### src/rtl/conf_mul_ctrl_pkg.sv
// Shared state codes, default timing parameters and helpers for the
// configurable-multiplier sequencer.
package conf_mul_ctrl_pkg;

  localparam logic [2:0] ST_IDLE  = 3'b000;
  localparam logic [2:0] ST_WARM  = 3'b001;
  localparam logic [2:0] ST_LOW   = 3'b010;
  localparam logic [2:0] ST_HIGH  = 3'b011;
  localparam logic [2:0] ST_DRAIN = 3'b100;
  localparam logic [2:0] ST_RESP  = 3'b101;

  typedef enum logic [2:0] {
    S_IDLE  = ST_IDLE,
    S_WARM  = ST_WARM,
    S_LOW   = ST_LOW,
    S_HIGH  = ST_HIGH,
    S_DRAIN = ST_DRAIN,
    S_RESP  = ST_RESP
  } ctrl_state_e;

  localparam int DEF_WARM_CYCLES = 64;
  localparam int DEF_RES_LAT     = 3;

  function automatic int calc_latency(input int warm_cycles, input int res_lat);
    return warm_cycles + res_lat + 4;
  endfunction

  localparam int LATENCY = calc_latency(DEF_WARM_CYCLES, DEF_RES_LAT);

  // Codes 110/111 never come out of a healthy wrapper.
  function automatic logic code_legal(input logic [2:0] code);
    return code <= ST_RESP;
  endfunction

endpackage

### src/rtl/conf_mul_seq_ctrl_if.sv
// Operand and result handshakes between the kernel datapath (master) and the
// multiplier sequencer (slave).
interface conf_mul_seq_ctrl_if #(
  parameter int DPB = 24
);
  logic           op_valid;
  logic           op_ready;
  logic [DPB-1:0] op_a;
  logic [DPB-12:0] op_b;
  logic           apx_mode;
  logic           res_valid;
  logic           res_ready;
  logic [31:0]    res_p;

  modport master (
    output op_valid, op_a, op_b, apx_mode, res_ready,
    input  op_ready, res_valid, res_p
  );

  modport slave (
    input  op_valid, op_a, op_b, apx_mode, res_ready,
    output op_ready, res_valid, res_p
  );
endinterface

### src/rtl/conf_mul_warm_counter.sv
// Warm-up cycle counter driving the wrapper's count0 input; holds its value
// unless cleared or enabled, and flags when it sits on the terminal count.
module conf_mul_warm_counter #(
  parameter int TERM = 63
) (
  input  logic       clk,
  input  logic       rst_n,
  input  logic       clr,
  input  logic       en,
  output logic [8:0] count,
  output logic       term
);

  localparam logic [8:0] TERM_CODE = 9'(TERM);

  always_ff @(posedge clk or negedge rst_n) begin
    if (!rst_n) begin
      count <= '0;
    end else if (clr) begin
      count <= '0;
    end else if (en) begin
      count <= count + 9'd1;
    end
  end

  assign term = (count == TERM_CODE);

endmodule

### src/rtl/conf_mul_seq_ctrl.sv
// Sequencer stepping the configurable accurate/approximate multiplier wrapper
// through warm-up, low/high phases and drain, then returning the captured product.
//
//   state | meaning
//   IDLE  | wrapper product register held clear, waiting for an operand pair
//   WARM  | count0 advances while the wrapper reports WARM, until terminal
//   LOW   | wrapper processes the low half of the shifted operands
//   HIGH  | wrapper processes the high half; drain counter cleared
//   DRAIN | wait RES_LAT cycles for P to settle, capture on the last one
//   RESP  | hold res_p/res_valid until the consumer takes it
module conf_mul_seq_ctrl
  import conf_mul_ctrl_pkg::*;
#(
  parameter int OP_BITWIDTH        = 16,
  parameter int DATA_PATH_BITWIDTH = 24,
  parameter int WARM_CYCLES        = DEF_WARM_CYCLES,
  parameter int RES_LAT            = DEF_RES_LAT
) (
  input  logic                          clk,
  input  logic                          rstN,
  conf_mul_seq_ctrl_if.slave            bus,
  output logic [DATA_PATH_BITWIDTH-1:0]  A_to_mul,
  output logic [DATA_PATH_BITWIDTH-12:0] B_to_mul,
  output logic [2:0]                    state_to_mul,
  input  logic [2:0]                    state_from_mul,
  output logic [8:0]                    count0,
  input  logic [31:0]                   P_from_mul,
  output logic                          racc,
  output logic                          rapx,
  output logic                          rstP,
  output logic                          acc__sel
);

  localparam int DPB = DATA_PATH_BITWIDTH;
  localparam int DW  = (RES_LAT > 1) ? $clog2(RES_LAT) : 1;
  localparam logic [DW-1:0] DRAIN_LAST = DW'(RES_LAT - 1);

  if (OP_BITWIDTH < 1 || WARM_CYCLES < 1 || WARM_CYCLES > 512 || RES_LAT < 1) begin : g_bad_params
    $error("conf_mul_seq_ctrl: unsupported parameter set");
  end

  ctrl_state_e     state_q, state_d;
  logic            racc_q, racc_d;
  logic [DW-1:0]   drain_q, drain_d;
  logic [DPB-1:0]  a_q;
  logic [DPB-12:0] b_q;
  logic            apx_q;
  logic [31:0]     res_p_q;
  logic            res_valid_q;

  logic accept, capture, done, illegal;
  logic warm_clr, warm_en, warm_term;

  conf_mul_warm_counter #(
    .TERM (WARM_CYCLES - 1)
  ) u_warm_counter (
    .clk   (clk),
    .rst_n (rstN),
    .clr   (warm_clr),
    .en    (warm_en),
    .count (count0),
    .term  (warm_term)
  );

  always_ff @(posedge clk or negedge rstN) begin
    if (!rstN) begin
      state_q <= S_IDLE;
      racc_q  <= 1'b1;
      drain_q <= '0;
    end else begin
      state_q <= state_d;
      racc_q  <= racc_d;
      drain_q <= drain_d;
    end
  end

  always_comb begin
    state_d  = state_q;
    racc_d   = 1'b0;
    drain_d  = drain_q;
    accept   = 1'b0;
    capture  = 1'b0;
    done     = 1'b0;
    illegal  = !code_legal(state_from_mul);
    warm_clr = 1'b0;
    warm_en  = 1'b0;

    case (state_q)
      S_IDLE: begin
        if (bus.op_valid && bus.op_ready) begin
          accept   = 1'b1;
          warm_clr = 1'b1;
          state_d  = S_WARM;
        end
      end
      S_WARM: begin
        // The wrapper's own WARM report gates counting, so its echo delay is tolerated.
        if (state_from_mul == ST_WARM) begin
          if (warm_term) state_d = S_LOW;
          else           warm_en = 1'b1;
        end
      end
      S_LOW:  state_d = S_HIGH;
      S_HIGH: begin
        drain_d = '0;
        state_d = S_DRAIN;
      end
      S_DRAIN: begin
        if (drain_q == DRAIN_LAST) begin
          capture = 1'b1;
          state_d = S_RESP;
        end else begin
          drain_d = drain_q + DW'(1);
        end
      end
      S_RESP: begin
        if (bus.res_ready) begin
          done    = 1'b1;
          state_d = S_IDLE;
        end
      end
      default: illegal = 1'b1;
    endcase

    if (illegal) begin
      state_d  = S_IDLE;
      racc_d   = 1'b1;
      warm_clr = 1'b1;
      warm_en  = 1'b0;
      accept   = 1'b0;
      capture  = 1'b0;
      done     = 1'b0;
    end
  end

  always_ff @(posedge clk or negedge rstN) begin
    if (!rstN) begin
      a_q         <= '0;
      b_q         <= '0;
      apx_q       <= 1'b0;
      res_p_q     <= '0;
      res_valid_q <= 1'b0;
    end else begin
      if (accept) begin
        a_q   <= bus.op_a;
        b_q   <= bus.op_b;
        apx_q <= bus.apx_mode;
      end
      if (capture) begin
        res_p_q     <= P_from_mul;
        res_valid_q <= 1'b1;
      end else if (done || illegal) begin
        res_valid_q <= 1'b0;
      end
    end
  end

  assign bus.op_ready  = (state_q == S_IDLE) && !racc_q;
  assign bus.res_valid = res_valid_q;
  assign bus.res_p     = res_p_q;

  assign A_to_mul     = a_q;
  assign B_to_mul     = b_q;
  assign state_to_mul = state_q;
  assign racc         = racc_q;
  assign rapx         = apx_q;
  assign acc__sel     = ~apx_q;
  assign rstP         = (state_q == S_IDLE);

endmodule
### src/flat_wrapper.sv
// flat-port wrapper written by rule: the top's interface ports become plain ports
module conf_mul_seq_ctrl_flat import conf_mul_ctrl_pkg::*;
#(
  parameter int OP_BITWIDTH        = 16,
  parameter int DATA_PATH_BITWIDTH = 24,
  parameter int WARM_CYCLES        = DEF_WARM_CYCLES,
  parameter int RES_LAT            = DEF_RES_LAT
)
  (clk, rstN, A_to_mul, B_to_mul, state_to_mul, state_from_mul, count0, P_from_mul, racc, rapx, rstP, acc__sel, bus_op_valid, bus_op_a, bus_op_b, bus_apx_mode, bus_res_ready, bus_op_ready, bus_res_valid, bus_res_p);
  conf_mul_seq_ctrl_if bus_i ();
  input  logic clk;
  input  logic rstN;
  output logic [DATA_PATH_BITWIDTH-1:0] A_to_mul;
  output logic [DATA_PATH_BITWIDTH-12:0] B_to_mul;
  output logic [2:0] state_to_mul;
  input  logic [2:0] state_from_mul;
  output logic [8:0] count0;
  input  logic [31:0] P_from_mul;
  output logic racc;
  output logic rapx;
  output logic rstP;
  output logic acc__sel;
  input wire logic [$bits(bus_i.op_valid)-1:0] bus_op_valid;
  input wire logic [$bits(bus_i.op_a)-1:0] bus_op_a;
  input wire logic [$bits(bus_i.op_b)-1:0] bus_op_b;
  input wire logic [$bits(bus_i.apx_mode)-1:0] bus_apx_mode;
  input wire logic [$bits(bus_i.res_ready)-1:0] bus_res_ready;
  output wire logic [$bits(bus_i.op_ready)-1:0] bus_op_ready;
  output wire logic [$bits(bus_i.res_valid)-1:0] bus_res_valid;
  output wire logic [$bits(bus_i.res_p)-1:0] bus_res_p;
  assign bus_i.op_valid = bus_op_valid;
  assign bus_i.op_a = bus_op_a;
  assign bus_i.op_b = bus_op_b;
  assign bus_i.apx_mode = bus_apx_mode;
  assign bus_i.res_ready = bus_res_ready;
  assign bus_op_ready = bus_i.op_ready;
  assign bus_res_valid = bus_i.res_valid;
  assign bus_res_p = bus_i.res_p;
  conf_mul_seq_ctrl #(.OP_BITWIDTH(OP_BITWIDTH), .DATA_PATH_BITWIDTH(DATA_PATH_BITWIDTH), .WARM_CYCLES(WARM_CYCLES), .RES_LAT(RES_LAT)) u_core (.clk(clk), .rstN(rstN), .bus(bus_i), .A_to_mul(A_to_mul), .B_to_mul(B_to_mul), .state_to_mul(state_to_mul), .state_from_mul(state_from_mul), .count0(count0), .P_from_mul(P_from_mul), .racc(racc), .rapx(rapx), .rstP(rstP), .acc__sel(acc__sel));
endmodule
### config.mk
export PLATFORM = asap7
export DESIGN_NAME = conf_mul_seq_ctrl_flat
export DESIGN_NICKNAME = d
export VERILOG_FILES = /design/src/rtl/conf_mul_ctrl_pkg.sv /design/src/rtl/conf_mul_seq_ctrl_if.sv /design/src/rtl/conf_mul_warm_counter.sv /design/src/rtl/conf_mul_seq_ctrl.sv /design/src/flat_wrapper.sv
export SDC_FILE = /design/constraint.sdc
export NUM_CORES = 1
export LEC_CHECK = 0
export BUFFER_PORTS_ARGS = -buffer_cell BUFx2_ASAP7_75t_R
export CAP_MARGIN = 20
export CORE_MARGIN = 1.5
export CORE_UTILIZATION = 30
export CORNER = WC
export CTS_CLUSTER_DIAMETER = 30
export DETAILED_ROUTE_END_ITERATION = 12
export PLACE_DENSITY = 0.65
export SLEW_MARGIN = 20
export SYNTH_ARGS = -nofsm -noshare
export SYNTH_HDL_FRONTEND = slang
export SYNTH_SLANG_ARGS = --single-unit
### constraint.sdc
# times in ps, capacitances in fF
create_clock -name clk -period 940 [get_ports clk]
set_input_delay 141 -clock clk [delete_from_list [all_inputs] [get_ports clk]]
set_output_delay 141 -clock clk [all_outputs]
set_load 10 [all_outputs]
### asap7_excerpts/config.mk
# Excerpt of asap7/config.mk
# A value set with ?= is a default, which the design's own settings replace.
export DONT_USE_CELLS          = *x1p*_ASAP7* *xp*_ASAP7*
export DONT_USE_CELLS          += SDF* ICG*
export MIN_ROUTING_LAYER       ?= M2
export MIN_CLK_ROUTING_LAYER   ?= M4
export MAX_ROUTING_LAYER       ?= M7
### asap7_excerpts/tech.lef
# Excerpt of asap7/lef/asap7_tech_1x_201209.lef
LAYER M2
  TYPE ROUTING ;
  DIRECTION HORIZONTAL ;
  WIDTH 0.018 ;
  PITCH 0.045 0.036 ;
END M2
LAYER M3
  TYPE ROUTING ;
  DIRECTION VERTICAL ;
  PITCH 0.036 ;
  WIDTH 0.018 ;
END M3
LAYER M4
  TYPE ROUTING ;
  DIRECTION HORIZONTAL ;
  PITCH 0.048 ;
  WIDTH 0.024 ;
END M4
LAYER M5
  TYPE ROUTING ;
  DIRECTION VERTICAL ;
  PITCH 0.048 ;
  WIDTH 0.024 ;
END M5
LAYER M6
  TYPE ROUTING ;
  DIRECTION HORIZONTAL ;
  PITCH 0.064 ;
  WIDTH 0.032 ;
END M6
LAYER M7
  TYPE ROUTING ;
  DIRECTION VERTICAL ;
  PITCH 0.064 ;
  WIDTH 0.032 ;
  TYPE ROUTING ;
  DIRECTION VERTICAL ;
END M7
# Excerpt of asap7/lef/asap7sc7p5t_28_R_1x_220121a.lef
SITE asap7sc7p5t
  CLASS CORE ;
  SIZE 0.054 BY 0.270 ;
END asap7sc7p5t
### asap7_excerpts/setRC.tcl
# Excerpt of asap7/setRC.tcl
# Resistance in kohm and capacitance in fF, per um of wire. Final timing uses extracted values instead.
set_layer_rc -layer M2 -resistance 4.62311E-02 -capacitance 1.84542E-01
set_layer_rc -layer M3 -resistance 3.63251E-02 -capacitance 1.53955E-01
set_layer_rc -layer M4 -resistance 2.03083E-02 -capacitance 1.89434E-01
set_layer_rc -layer M5 -resistance 1.93005E-02 -capacitance 1.71593E-01
set_layer_rc -layer M6 -resistance 1.18619E-02 -capacitance 1.76146E-01
set_layer_rc -layer M7 -resistance 1.25311E-02 -capacitance 1.47030E-01
set_wire_rc -signal -resistance 3.23151E-02 -capacitance 1.73323E-01
set_wire_rc -clock -resistance 5.13971E-02 -capacitance 1.44549E-01
### asap7_excerpts/cells.lib
/* Excerpt of the cell library that the flow read, with its values unchanged. It holds, for a
   selection of cell families, the type with the most total area after synthesis. It also covers
   part of the worst setup path after synthesis. Delay tables are given for some arcs of that path,
   cut to the rows and columns near its slews and loads. Where several tables fit an arc's edges,
   the slowest sets its delay; tables that set no delay on this path are left out. All files have
   the units and conditions of the first. Other cells, attributes and tables are omitted. */
/* asap7/lib/NLDM/asap7sc7p5t_AO_RVT_SS_nldm_211120.lib.gz */
library (asap7sc7p5t_AO_RVT_SS_nldm_211120) {
  delay_model : table_lookup;
  capacitive_load_unit (1,ff);
  leakage_power_unit : "1pW";
  time_unit : "1ps";
  voltage_unit : "1V";
  nom_temperature : 100;
  nom_voltage : 0.63;
  operating_conditions (PVT_0P63V_100C) {
    process : 1;
    temperature : 100;
    voltage : 0.63;
  }
  cell (AO21x1_ASAP7_75t_R) {
    area : 0.08748;
    leakage_power () {
      value : 1595.57;
    }
    pin (Y) {
      direction : output;
      function : "(A1 * A2) + (B)";
      max_capacitance : 46.08;
    }
    pin (A1) {
      direction : input;
      capacitance : 0.514506;
    }
    pin (A2) {
      direction : input;
      capacitance : 0.528252;
    }
    pin (B) {
      direction : input;
      capacitance : 0.529141;
    }
  }
}
/* asap7/lib/NLDM/asap7sc7p5t_INVBUF_RVT_SS_nldm_220122.lib.gz */
library (asap7sc7p5t_INVBUF_RVT_SS_nldm_211120) {
  lu_table_template (delay_template_7x7_x1) {
    variable_1 : input_net_transition;
    variable_2 : total_output_net_capacitance;
  }
  cell (BUFx6f_ASAP7_75t_R) {
    area : 0.1458;
    pin (Y) {
      direction : output;
      function : "A";
      max_capacitance : 184.32;
      timing () {
        related_pin : "A";
        timing_sense : positive_unate;
        timing_type : combinational;
        cell_rise (delay_template_7x7_x1) {
          index_1 ("20, 40");
          index_2 ("2.88, 5.76");
          values ( \
            "26.0903, 29.8465", \
            "32.6793, 36.4116" \
          );
        }
      }
    }
    pin (A) {
      direction : input;
      capacitance : 1.11924;
    }
  }
  cell (INVx1_ASAP7_75t_R) {
    area : 0.04374;
    leakage_power () {
      value : 707.158;
    }
    pin (Y) {
      direction : output;
      function : "!A";
      max_capacitance : 46.08;
      timing () {
        related_pin : "A";
        timing_sense : negative_unate;
        timing_type : combinational;
        cell_rise (delay_template_7x7_x1) {
          index_1 ("20, 40, 80, 160");
          index_2 ("5.76, 11.52, 23.04");
          values ( \
            "47.7034, 84.4857, 158.116", \
            "55.3468, 92.0173, 165.379", \
            "70.5385, 107.323, 180.453", \
            "96.2208, 137.845, 211.234" \
          );
        }
      }
    }
    pin (A) {
      direction : input;
      capacitance : 0.578766;
    }
  }
}
/* asap7/lib/NLDM/asap7sc7p5t_OA_RVT_SS_nldm_211120.lib.gz */
library (asap7sc7p5t_OA_RVT_SS_nldm_211120) {
  lu_table_template (delay_template_7x7_x1) {
    variable_1 : input_net_transition;
    variable_2 : total_output_net_capacitance;
  }
  cell (OA211x2_ASAP7_75t_R) {
    area : 0.11664;
    pin (Y) {
      direction : output;
      function : "(A1 * B * C) + (A2 * B * C)";
      max_capacitance : 92.16;
      timing () {
        related_pin : "B";
        timing_sense : positive_unate;
        timing_type : combinational;
        when : "(A1 * !A2 * C)";
        cell_rise (delay_template_7x7_x1) {
          index_1 ("10, 20");
          index_2 ("1.44, 2.88, 5.76");
          values ( \
            "40.259, 46.7814, 57.7156", \
            "42.9015, 49.4173, 60.3467" \
          );
        }
      }
    }
    pin (A1) {
      direction : input;
      capacitance : 0.452518;
    }
    pin (A2) {
      direction : input;
      capacitance : 0.481403;
    }
    pin (B) {
      direction : input;
      capacitance : 0.364942;
    }
    pin (C) {
      direction : input;
      capacitance : 0.375156;
    }
  }
}
/* asap7/lib/NLDM/asap7sc7p5t_SEQ_RVT_SS_nldm_220123.lib */
library (asap7sc7p5t_SEQ_RVT_SS_nldm_220123) {
  lu_table_template (delay_template_7x7) {
    variable_1 : input_net_transition;
    variable_2 : total_output_net_capacitance;
  }
  cell (DFFASRHQNx1_ASAP7_75t_R) {
    area : 0.37908;
    leakage_power () {
      value : 4004.39;
    }
    pin (QN) {
      direction : output;
      function : "IQN";
      max_capacitance : 46.08;
      timing () {
        related_pin : "CLK";
        timing_sense : non_unate;
        timing_type : rising_edge;
        cell_fall (delay_template_7x7) {
          index_1 ("5, 10, 20");
          index_2 ("1.44, 2.88, 5.76");
          values ( \
            "89.6984, 103.894, 124.444", \
            "91.5516, 105.75, 126.286", \
            "95.2297, 109.433, 129.978" \
          );
        }
      }
    }
    pin (CLK) {
      direction : input;
      capacitance : 0.433982;
    }
    pin (D) {
      direction : input;
      capacitance : 0.527811;
    }
    pin (RESETN) {
      direction : input;
      capacitance : 0.704025;
    }
    pin (SETN) {
      direction : input;
      capacitance : 1.02641;
    }
    ff (IQN,IQNN) {
      clear : "!SETN";
      clocked_on : "CLK";
      next_state : "!D";
      preset : "!RESETN";
    }
  }
}
/* asap7/lib/NLDM/asap7sc7p5t_SIMPLE_RVT_SS_nldm_211120.lib.gz */
library (asap7sc7p5t_SIMPLE_RVT_SS_nldm_211120) {
  lu_table_template (delay_template_7x7_x1) {
    variable_1 : input_net_transition;
    variable_2 : total_output_net_capacitance;
  }
  cell (AND5x1_ASAP7_75t_R) {
    area : 0.11664;
    pin (Y) {
      direction : output;
      function : "(A * B * C * D * E)";
      max_capacitance : 368.64;
      timing () {
        related_pin : "D";
        timing_sense : positive_unate;
        timing_type : combinational;
        cell_rise (delay_template_7x7_x1) {
          index_1 ("10, 20, 40");
          index_2 ("5.76, 11.52");
          values ( \
            "92.2063, 129.976", \
            "94.3421, 132.114", \
            "97.9564, 135.735" \
          );
        }
      }
    }
    pin (A) {
      direction : input;
      capacitance : 0.481024;
    }
    pin (B) {
      direction : input;
      capacitance : 0.433086;
    }
    pin (C) {
      direction : input;
      capacitance : 0.431762;
    }
    pin (D) {
      direction : input;
      capacitance : 0.431474;
    }
    pin (E) {
      direction : input;
      capacitance : 0.469494;
    }
  }
  cell (NOR2x1_ASAP7_75t_R) {
    area : 0.08748;
    leakage_power () {
      value : 1352.53;
    }
    pin (Y) {
      direction : output;
      function : "(!A * !B)";
      max_capacitance : 46.08;
    }
    pin (A) {
      direction : input;
      capacitance : 0.940205;
    }
    pin (B) {
      direction : input;
      capacitance : 0.955654;
    }
  }
  cell (XNOR2x2_ASAP7_75t_R) {
    area : 0.16038;
    leakage_power () {
      value : 3279.96;
    }
    pin (Y) {
      direction : output;
      function : "(A * B) + (!A * !B)";
      max_capacitance : 92.16;
    }
    pin (A) {
      direction : input;
      capacitance : 0.902191;
    }
    pin (B) {
      direction : input;
      capacitance : 0.858791;
    }
  }
}
After elaboration in Yosys (flattened, before gate mapping)

Index checks and enable logic that the tools add are counted.

Flip-flop bits (word level): 86
Input bits: 77
Output and inout bits: 87
Word-level logic and storage cells: 69

Add/subtract/negate cells: 2
Magnitude comparators: 1
Equal/unequal tests: 14
Mux-type cells: 29
Bitwise operators: 1
Reductions and logical operators: 13

Operators by type and width:

| operator                                              | number |
|---|---|
| 2-to-1 mux 1 bit                                      | 18 |
| 2-to-1 mux 3 bit                                      | 6 |
| 2-to-1 mux 9 bit                                      | 2 |
| one-hot mux 3 bit (6 select lines)                    | 1 |
| adder 9 x 1 -> 9 bit, second input constant           | 1 |
| == test 9 x 6 -> 1 bit, second input constant         | 1 |
| inequality test 3 x 1 -> 1 bit, second input constant | 3 |
| nonzero test 7 bit                                    | 1 |
| == test 3 x 1 -> 1 bit, second input constant         | 2 |
| == test 3 x 2 -> 1 bit, second input constant         | 2 |
| == test 3 bit, second input constant                  | 2 |
| inequality test 3 x 2 -> 1 bit, second input constant | 2 |
| AND reduction 6 bit                                   | 1 |
| nonzero test 2 bit                                    | 3 |
| OR reduction 6 bit                                    | 1 |
| one-hot mux 2 bit (2 select lines)                    | 1 |
| <= comparator 3 bit, second input constant            | 1 |
| zero test 3 bit                                       | 1 |
| adder 2 x 1 -> 2 bit, second input constant           | 1 |
| == test 2 bit, second input constant                  | 1 |
| logical AND 1 bit                                     | 2 |
| zero test 1 bit                                       | 2 |
| 2-to-1 mux 2 bit                                      | 1 |
| inequality test 2 bit, second input constant          | 1 |
| other kinds (3)                                       | 3 |

Logic depth before layout (Yosys ltp)

Word-level depth: 7
Mapped depth: 9
Gate-level depth less buffers: 6

Cells and area by module

Synthesis repeated with hierarchy kept, for this count alone.

Cells, all modules: 408
Area, all modules: 58.203 µm²

By module, submodules not included:

| module                | times used | cells each | area each (µm²) | sequential area each (µm²) |
|---|---|---|---|---|
| conf_mul_seq_ctrl     | 1          | 359        | 51.263          | 29.189 |
| conf_mul_warm_counter | 1          | 49         | 6.940           | 3.412 |

Worst setup path after synthesis

OpenSTA, ideal clock, no wires.

Path type: flip-flop to flip-flop
From: register u_core.state_q[0] (netlist: u_core.state_to_mul[0])
To: register u_core.u_warm_counter.count[3]
Library setup time: 32.5 ps
Arrival: 448.0 ps
Required time: 907.5 ps
Setup slack: 459.5 ps
Cell stages (with the launch flop): 7
Path buffers: 1
Period minus slack after synthesis: 480.5 ps
Path through: DFFASRHQNx1 -> INVx1 -> AND2x2 -> AND5x1 -> AO21x1 -> OA211x2 -> BUFx6f

Cells in the longest elaborated chain, start to end: 7
Elaborated cells on any way between the ends: 17
Classes of those cells: eq/ne (5); mux (7); reduce/logical (5)

Ends and longest elaborated chain:

| item                                                          | line                                              | text |
|---|---|---|
| start, declared                                               | conf_mul_seq_ctrl.sv:42                           | `ctrl_state_e state_q, state_d;` |
| start signal, assigned                                        | conf_mul_seq_ctrl.sv:71                           | `state_q <= state_d;` |
| zero test 3 bit                                               | conf_mul_seq_ctrl.sv:88, conf_mul_seq_ctrl.sv:158 |  |
| logical AND 1 bit                                             | conf_mul_seq_ctrl.sv:158                          | `assign bus.op_ready = (state_q == S_IDLE) && !racc_q;` |
| logical AND 1 bit                                             | conf_mul_seq_ctrl.sv:90                           | `if (bus.op_valid && bus.op_ready) begin` |
| 2-to-1 mux 1 bit                                              | conf_mul_seq_ctrl.sv:90                           |  |
| 2-to-1 mux 1 bit                                              | conf_mul_seq_ctrl.sv:88                           | `case (state_q)` |
| 2-to-1 mux 1 bit                                              | conf_mul_seq_ctrl.sv:125                          | `if (illegal) begin` |
| 2-to-1 mux 9 bit / nonzero test 2 bit (equally long branches) | -                                                 |  |
| end signal, assigned                                          | conf_mul_warm_counter.sv:22                       | `count <= count + 9'd1;` |
| end, declared                                                 | conf_mul_warm_counter.sv:10                       | `output logic [8:0] count,` |

Several ways; a longest one is shown, not always the timed one.
A chain may end at the register's enable or synchronous reset.

Worst setup path in the final report

From: register u_core.state_q[2] (netlist: u_core.state_to_mul[2])
To: register u_core.apx_q (netlist: u_core.rapx)

Cells in the longest elaborated chain, start to end: 6
Elaborated cells on any way between the ends: 13
Classes of those cells: eq/ne (5); mux (4); reduce/logical (4)

Ends and longest elaborated chain:

| item                 | line                                              | text |
|---|---|---|
| zero test 3 bit      | conf_mul_seq_ctrl.sv:88, conf_mul_seq_ctrl.sv:158 |  |
| logical AND 1 bit    | conf_mul_seq_ctrl.sv:158                          |  |
| logical AND 1 bit    | conf_mul_seq_ctrl.sv:90                           |  |
| 2-to-1 mux 1 bit     | conf_mul_seq_ctrl.sv:90                           |  |
| 2-to-1 mux 1 bit     | conf_mul_seq_ctrl.sv:88                           |  |
| 2-to-1 mux 1 bit (*) | conf_mul_seq_ctrl.sv:125                          |  |
| end signal, assigned | conf_mul_seq_ctrl.sv:147                          | `apx_q <= bus.apx_mode;` |
| end, declared        | conf_mul_seq_ctrl.sv:47                           | `logic apx_q;` |

Every way passes the cells marked *; elsewhere a longest branch is shown, timed or not.

Use of the excerpt's cells after synthesis

Instances and area:

| cell                          | number | area of all instances (µm²) |
|---|---|---|
| DFFASRHQNx1                   | 86     | 32.601 |
| AO21x1                        | 73     | 6.386 |
| NOR2x1                        | 69     | 6.036 |
| INVx1                         | 92     | 4.024 |
| XNOR2x2                       | 5      | 0.802 |
| BUFx6f                        | 3      | 0.437 |
| AND5x1                        | 3      | 0.350 |
| OA211x2                       | 3      | 0.350 |
| types not in the excerpt (24) | 73     | 7.042 |
| all cells                     | 407    | 58.028 |

Slew, load and delay along the worst setup path after synthesis

OpenSTA, ideal clock, no wires.

Path type: flip-flop to flip-flop
Clock arrival at the launching flip-flop: 0.0 ps

Arc by arc:

| cell        | arc     | edge in and out | slew at the input (ps) | fanout | load capacitance (fF) | cell delay (ps) | arrival at the output (ps) |
|---|---|---|---|---|---|---|---|
| DFFASRHQNx1 | CLK->QN | rise->fall      | 0.0                    | 6      | 3.51                  | 106.5           | 106.5 |
| INVx1       | A->Y    | fall->rise      | 66.0                   | 6      | 13.22                 | 112.8           | 219.3 |
| AND2x2      | A->Y    | rise->rise      | 192.9                  | 5      | 2.92                  | 64.7            | 284.0 |
| AND5x1      | D->Y    | rise->rise      | 33.0                   | 2      | 1.39                  | 68.0            | 352.0 |
| AO21x1      | A2->Y   | rise->rise      | 38.0                   | 1      | 0.36                  | 31.7            | 383.7 |
| OA211x2     | B->Y    | rise->rise      | 16.5                   | 1      | 1.12                  | 40.5            | 424.2 |
| BUFx6f      | A->Y    | rise->rise      | 22.3                   | 1      | 0.53                  | 23.8            | 448.0 |

Arrival: 448.0 ps
Required time: 907.5 ps
Setup slack: 459.5 ps

==> results.cfg <==
[run_status]
status = finished, final reports clean

[synthesis]
yosysSeqAreaShare_pct = 56.2
synth.yosys.warnings = 1
async_flop_share_pct = 100
synth_cells = 407
synthTopCellsByArea = DFFASRHQNx1 56%, AO21x1 11%, NOR2x1 10%, INVx1 6.9%, XNOR2x2 1.4%
synth_area_um2 = 58.0
yosysTopAreaCellShare_pct = 56.2
synth_top_cell_by_area = DFFASRHQNx1
synth.avg_cell_area_um2 = 0.143
synth_cell_types = 32
synth-main-ff-cell = DFFASRHQNx1
ys_seq_elements = 86

[route]
wl_m3_um = 566
avgRoutedWirePerCell_um = 1.73
drt-total-wl_um = 1310
ant_nets = 0
wl_m2_um = 504
num_vias = 4244
dr.pass1.iters = 4
wl_m4_um = 138
drc = 0
drtIter0Drc = 61
via_per_inst = 5.61

[grt]
grt_overflow = 0
grt_max_degree = 63
grt_pass1_vias = 3979
grt_pass1_wl_um = 2030
grt_usage_pct = 5.58

[critical_path]
required_ps = 1010
path_cells = AND3x1, AND2x4, AND3x4, BUFx2, AO21x1
slowest_stage = DFFASRHQNx1
crit_type = reg2reg
critPathTopFamily = simple AND/OR/NAND/NOR gates
crit_buf_inv = 1
endpoint_kind = flop
cp.arrival_ps = 646
startpoint_type = flop
critPathMaxFanout = 61
max_stage_delay_ps = 139

[pwr]
irDropWorstVdd_mv = 1.46
leakage_nw = 734
p_per_area_nw_per_um2 = 5850

[placed_design]
placed_area_um2 = 75.0
portBuffers = 163
dp_hpwl_um = 1020
place.gp.congestion = 0.531
dp.cells = 739

[die]
dieArea_um2 = 286
rows = 51
coreArea_um2 = 191
fp.dieW_um = 16.9
die_h_um = 16.9
top_level_ports = 164
initial_utilization_pct = 30.4

[timing]
fin_setup_tns_ps = 0
relSlewSlack_pct = 28.0
rsz0062_at_grt = no
period_minus_slack_ps = 576
post-route-period-util_pct = 61.3
skew_ps = 7.13
setup_viol = 0
max_freq_mhz = 1740
drv_slew = 0
hold_violations = 0
worstMarginPinSlew_ps = 230

[layout]
nets = 727
syn_to_final_growth_pct = 33.2
layout_common_cells = 165 x BUFx2, 92 x INVx1, 86 x DFFASRHQNx1, 86 x TIEHIx1, 73 x AO21x1
fillers = 1030
final_common_cell = BUFx2
final_area_um2 = 77.3
layoutNonFillerInstCount = 757
layout-drive-gt1-share_pct = 32.2
final_core_util_pct = 40.5
num_antenna_cells = 0

[cts]
hold_buffers = 0
cts_setup_buffers = 0
cts.reportedPaths.clkPinSlew_ps = 39
clk_latency_ps = 94
max-clock-path-buffers = 2
cts.sinks = 86
cts_resized = 0
cts_tree = done
cts_root_buf = BUFx4
h-tree-depth = 3
numCtsBuffers = 9

[hold_path]
min_path_type = in2async

[job]
max-cap-violations = 0
[logic make-up after synthesis]
family | Yosys count | synth area share (%)
other | 1 | 0.0754
buffers and inverters | 114 | 10.3
xor gates and xnor gates | 6 | 1.66
and+or+nand+nor | 112 | 17.8
AOI/OAI and AO/OA | 88 | 14.0
DFF | 86 | 56.2
[stage by stage]
step           total power, W  hold slack (ps)  setup WS [ps]
6_report             0.000452             47.9            364
5_1_grt              0.000467             38.2            345
4_1_cts              0.000455             64.3            371
3_5_place_dp         0.000404              106            343
3_3_place_gp         0.000403              106            352
2_1_floorplan        0.000356             98.2            460
[path summary, 6_finish.rpt]
| kind | to | cells past startpoint | start | slack [ps] |
|---|---|---|---|---|
| max reg2reg | u_core.rapx | 5 | u_core.state_to_mul[2] | 364 |
| min | u_core.u_warm_counter.count[5] | 1 | rstN | 48 |
| min reg2reg | u_core.bus.res_p[15] | 2 | u_core.bus.res_p[15] | 106 |
| max in group asynchronous | u_core.bus.res_p[3] | 3 | rstN | 709 |
| min in group clk | u_core.B_to_mul[9] | 2 | bus_op_b[9] | 69 |
| max | u_core.rapx | 5 | u_core.state_to_mul[2] | 364 |
[report_power, final]
part / switching (W) / leakage [nW] / total (W) / internal (W)
clock network: 0.0000291 / 29.6 / 0.0000521 / 0.0000229
logic: 0.000176 / 491 / 0.000255 / 0.0000779
registers: 0.0000234 / 214 / 0.000145 / 0.000122
[routing by layer]
layer  GRT usage (%)  share of wire [%]  up-vias
M7                 0                  0        -
M6                 0                  0        0
M5              2.68                7.6        4
M4              2.83                 11      110
M3              9.95                 43      260
M2              12.2                 38     2222
M1                 -                  -     1648
[flip-flops by register name, indices dropped and copies added (netlist names)]
signal                       count
u_core.u_warm_counter.count      9
u_core.state_to_mul              3
u_core.B_to_mul                 13
u_core.A_to_mul                 24
u_core.bus.res_p                32
u_core.rapx                      1
u_core.racc                      1
u_core.bus.res_valid             1
u_core.drain_q                   2
[area by class of cell]
type / instances / area, um^2 / share of cell area [%]
clock inverters: 4 / 0.335 / 0.434
flip-flops and latches: 86 / 32.6 / 42.2
well taps: 102 / 2.97 / 3.85
multi-input cells: 206 / 19.4 / 25.1
repair buffers: 168 / 12.8 / 16.5
clock buffers: 12 / 1.40 / 1.81
inverters: 93 / 4.08 / 5.28
tie cells: 86 / 3.76 / 4.87
[cell usage after synthesis (all sizes together) (4+ instances only)]
cell        n
INV        93
OR3         5
BUF        21
AND3        8
DFFASRHQN  86
NOR2       69
AO21       73
XNOR2       5
AND2        8
NAND2       9
OA21        4
Power figures use the tool's default switching activity.
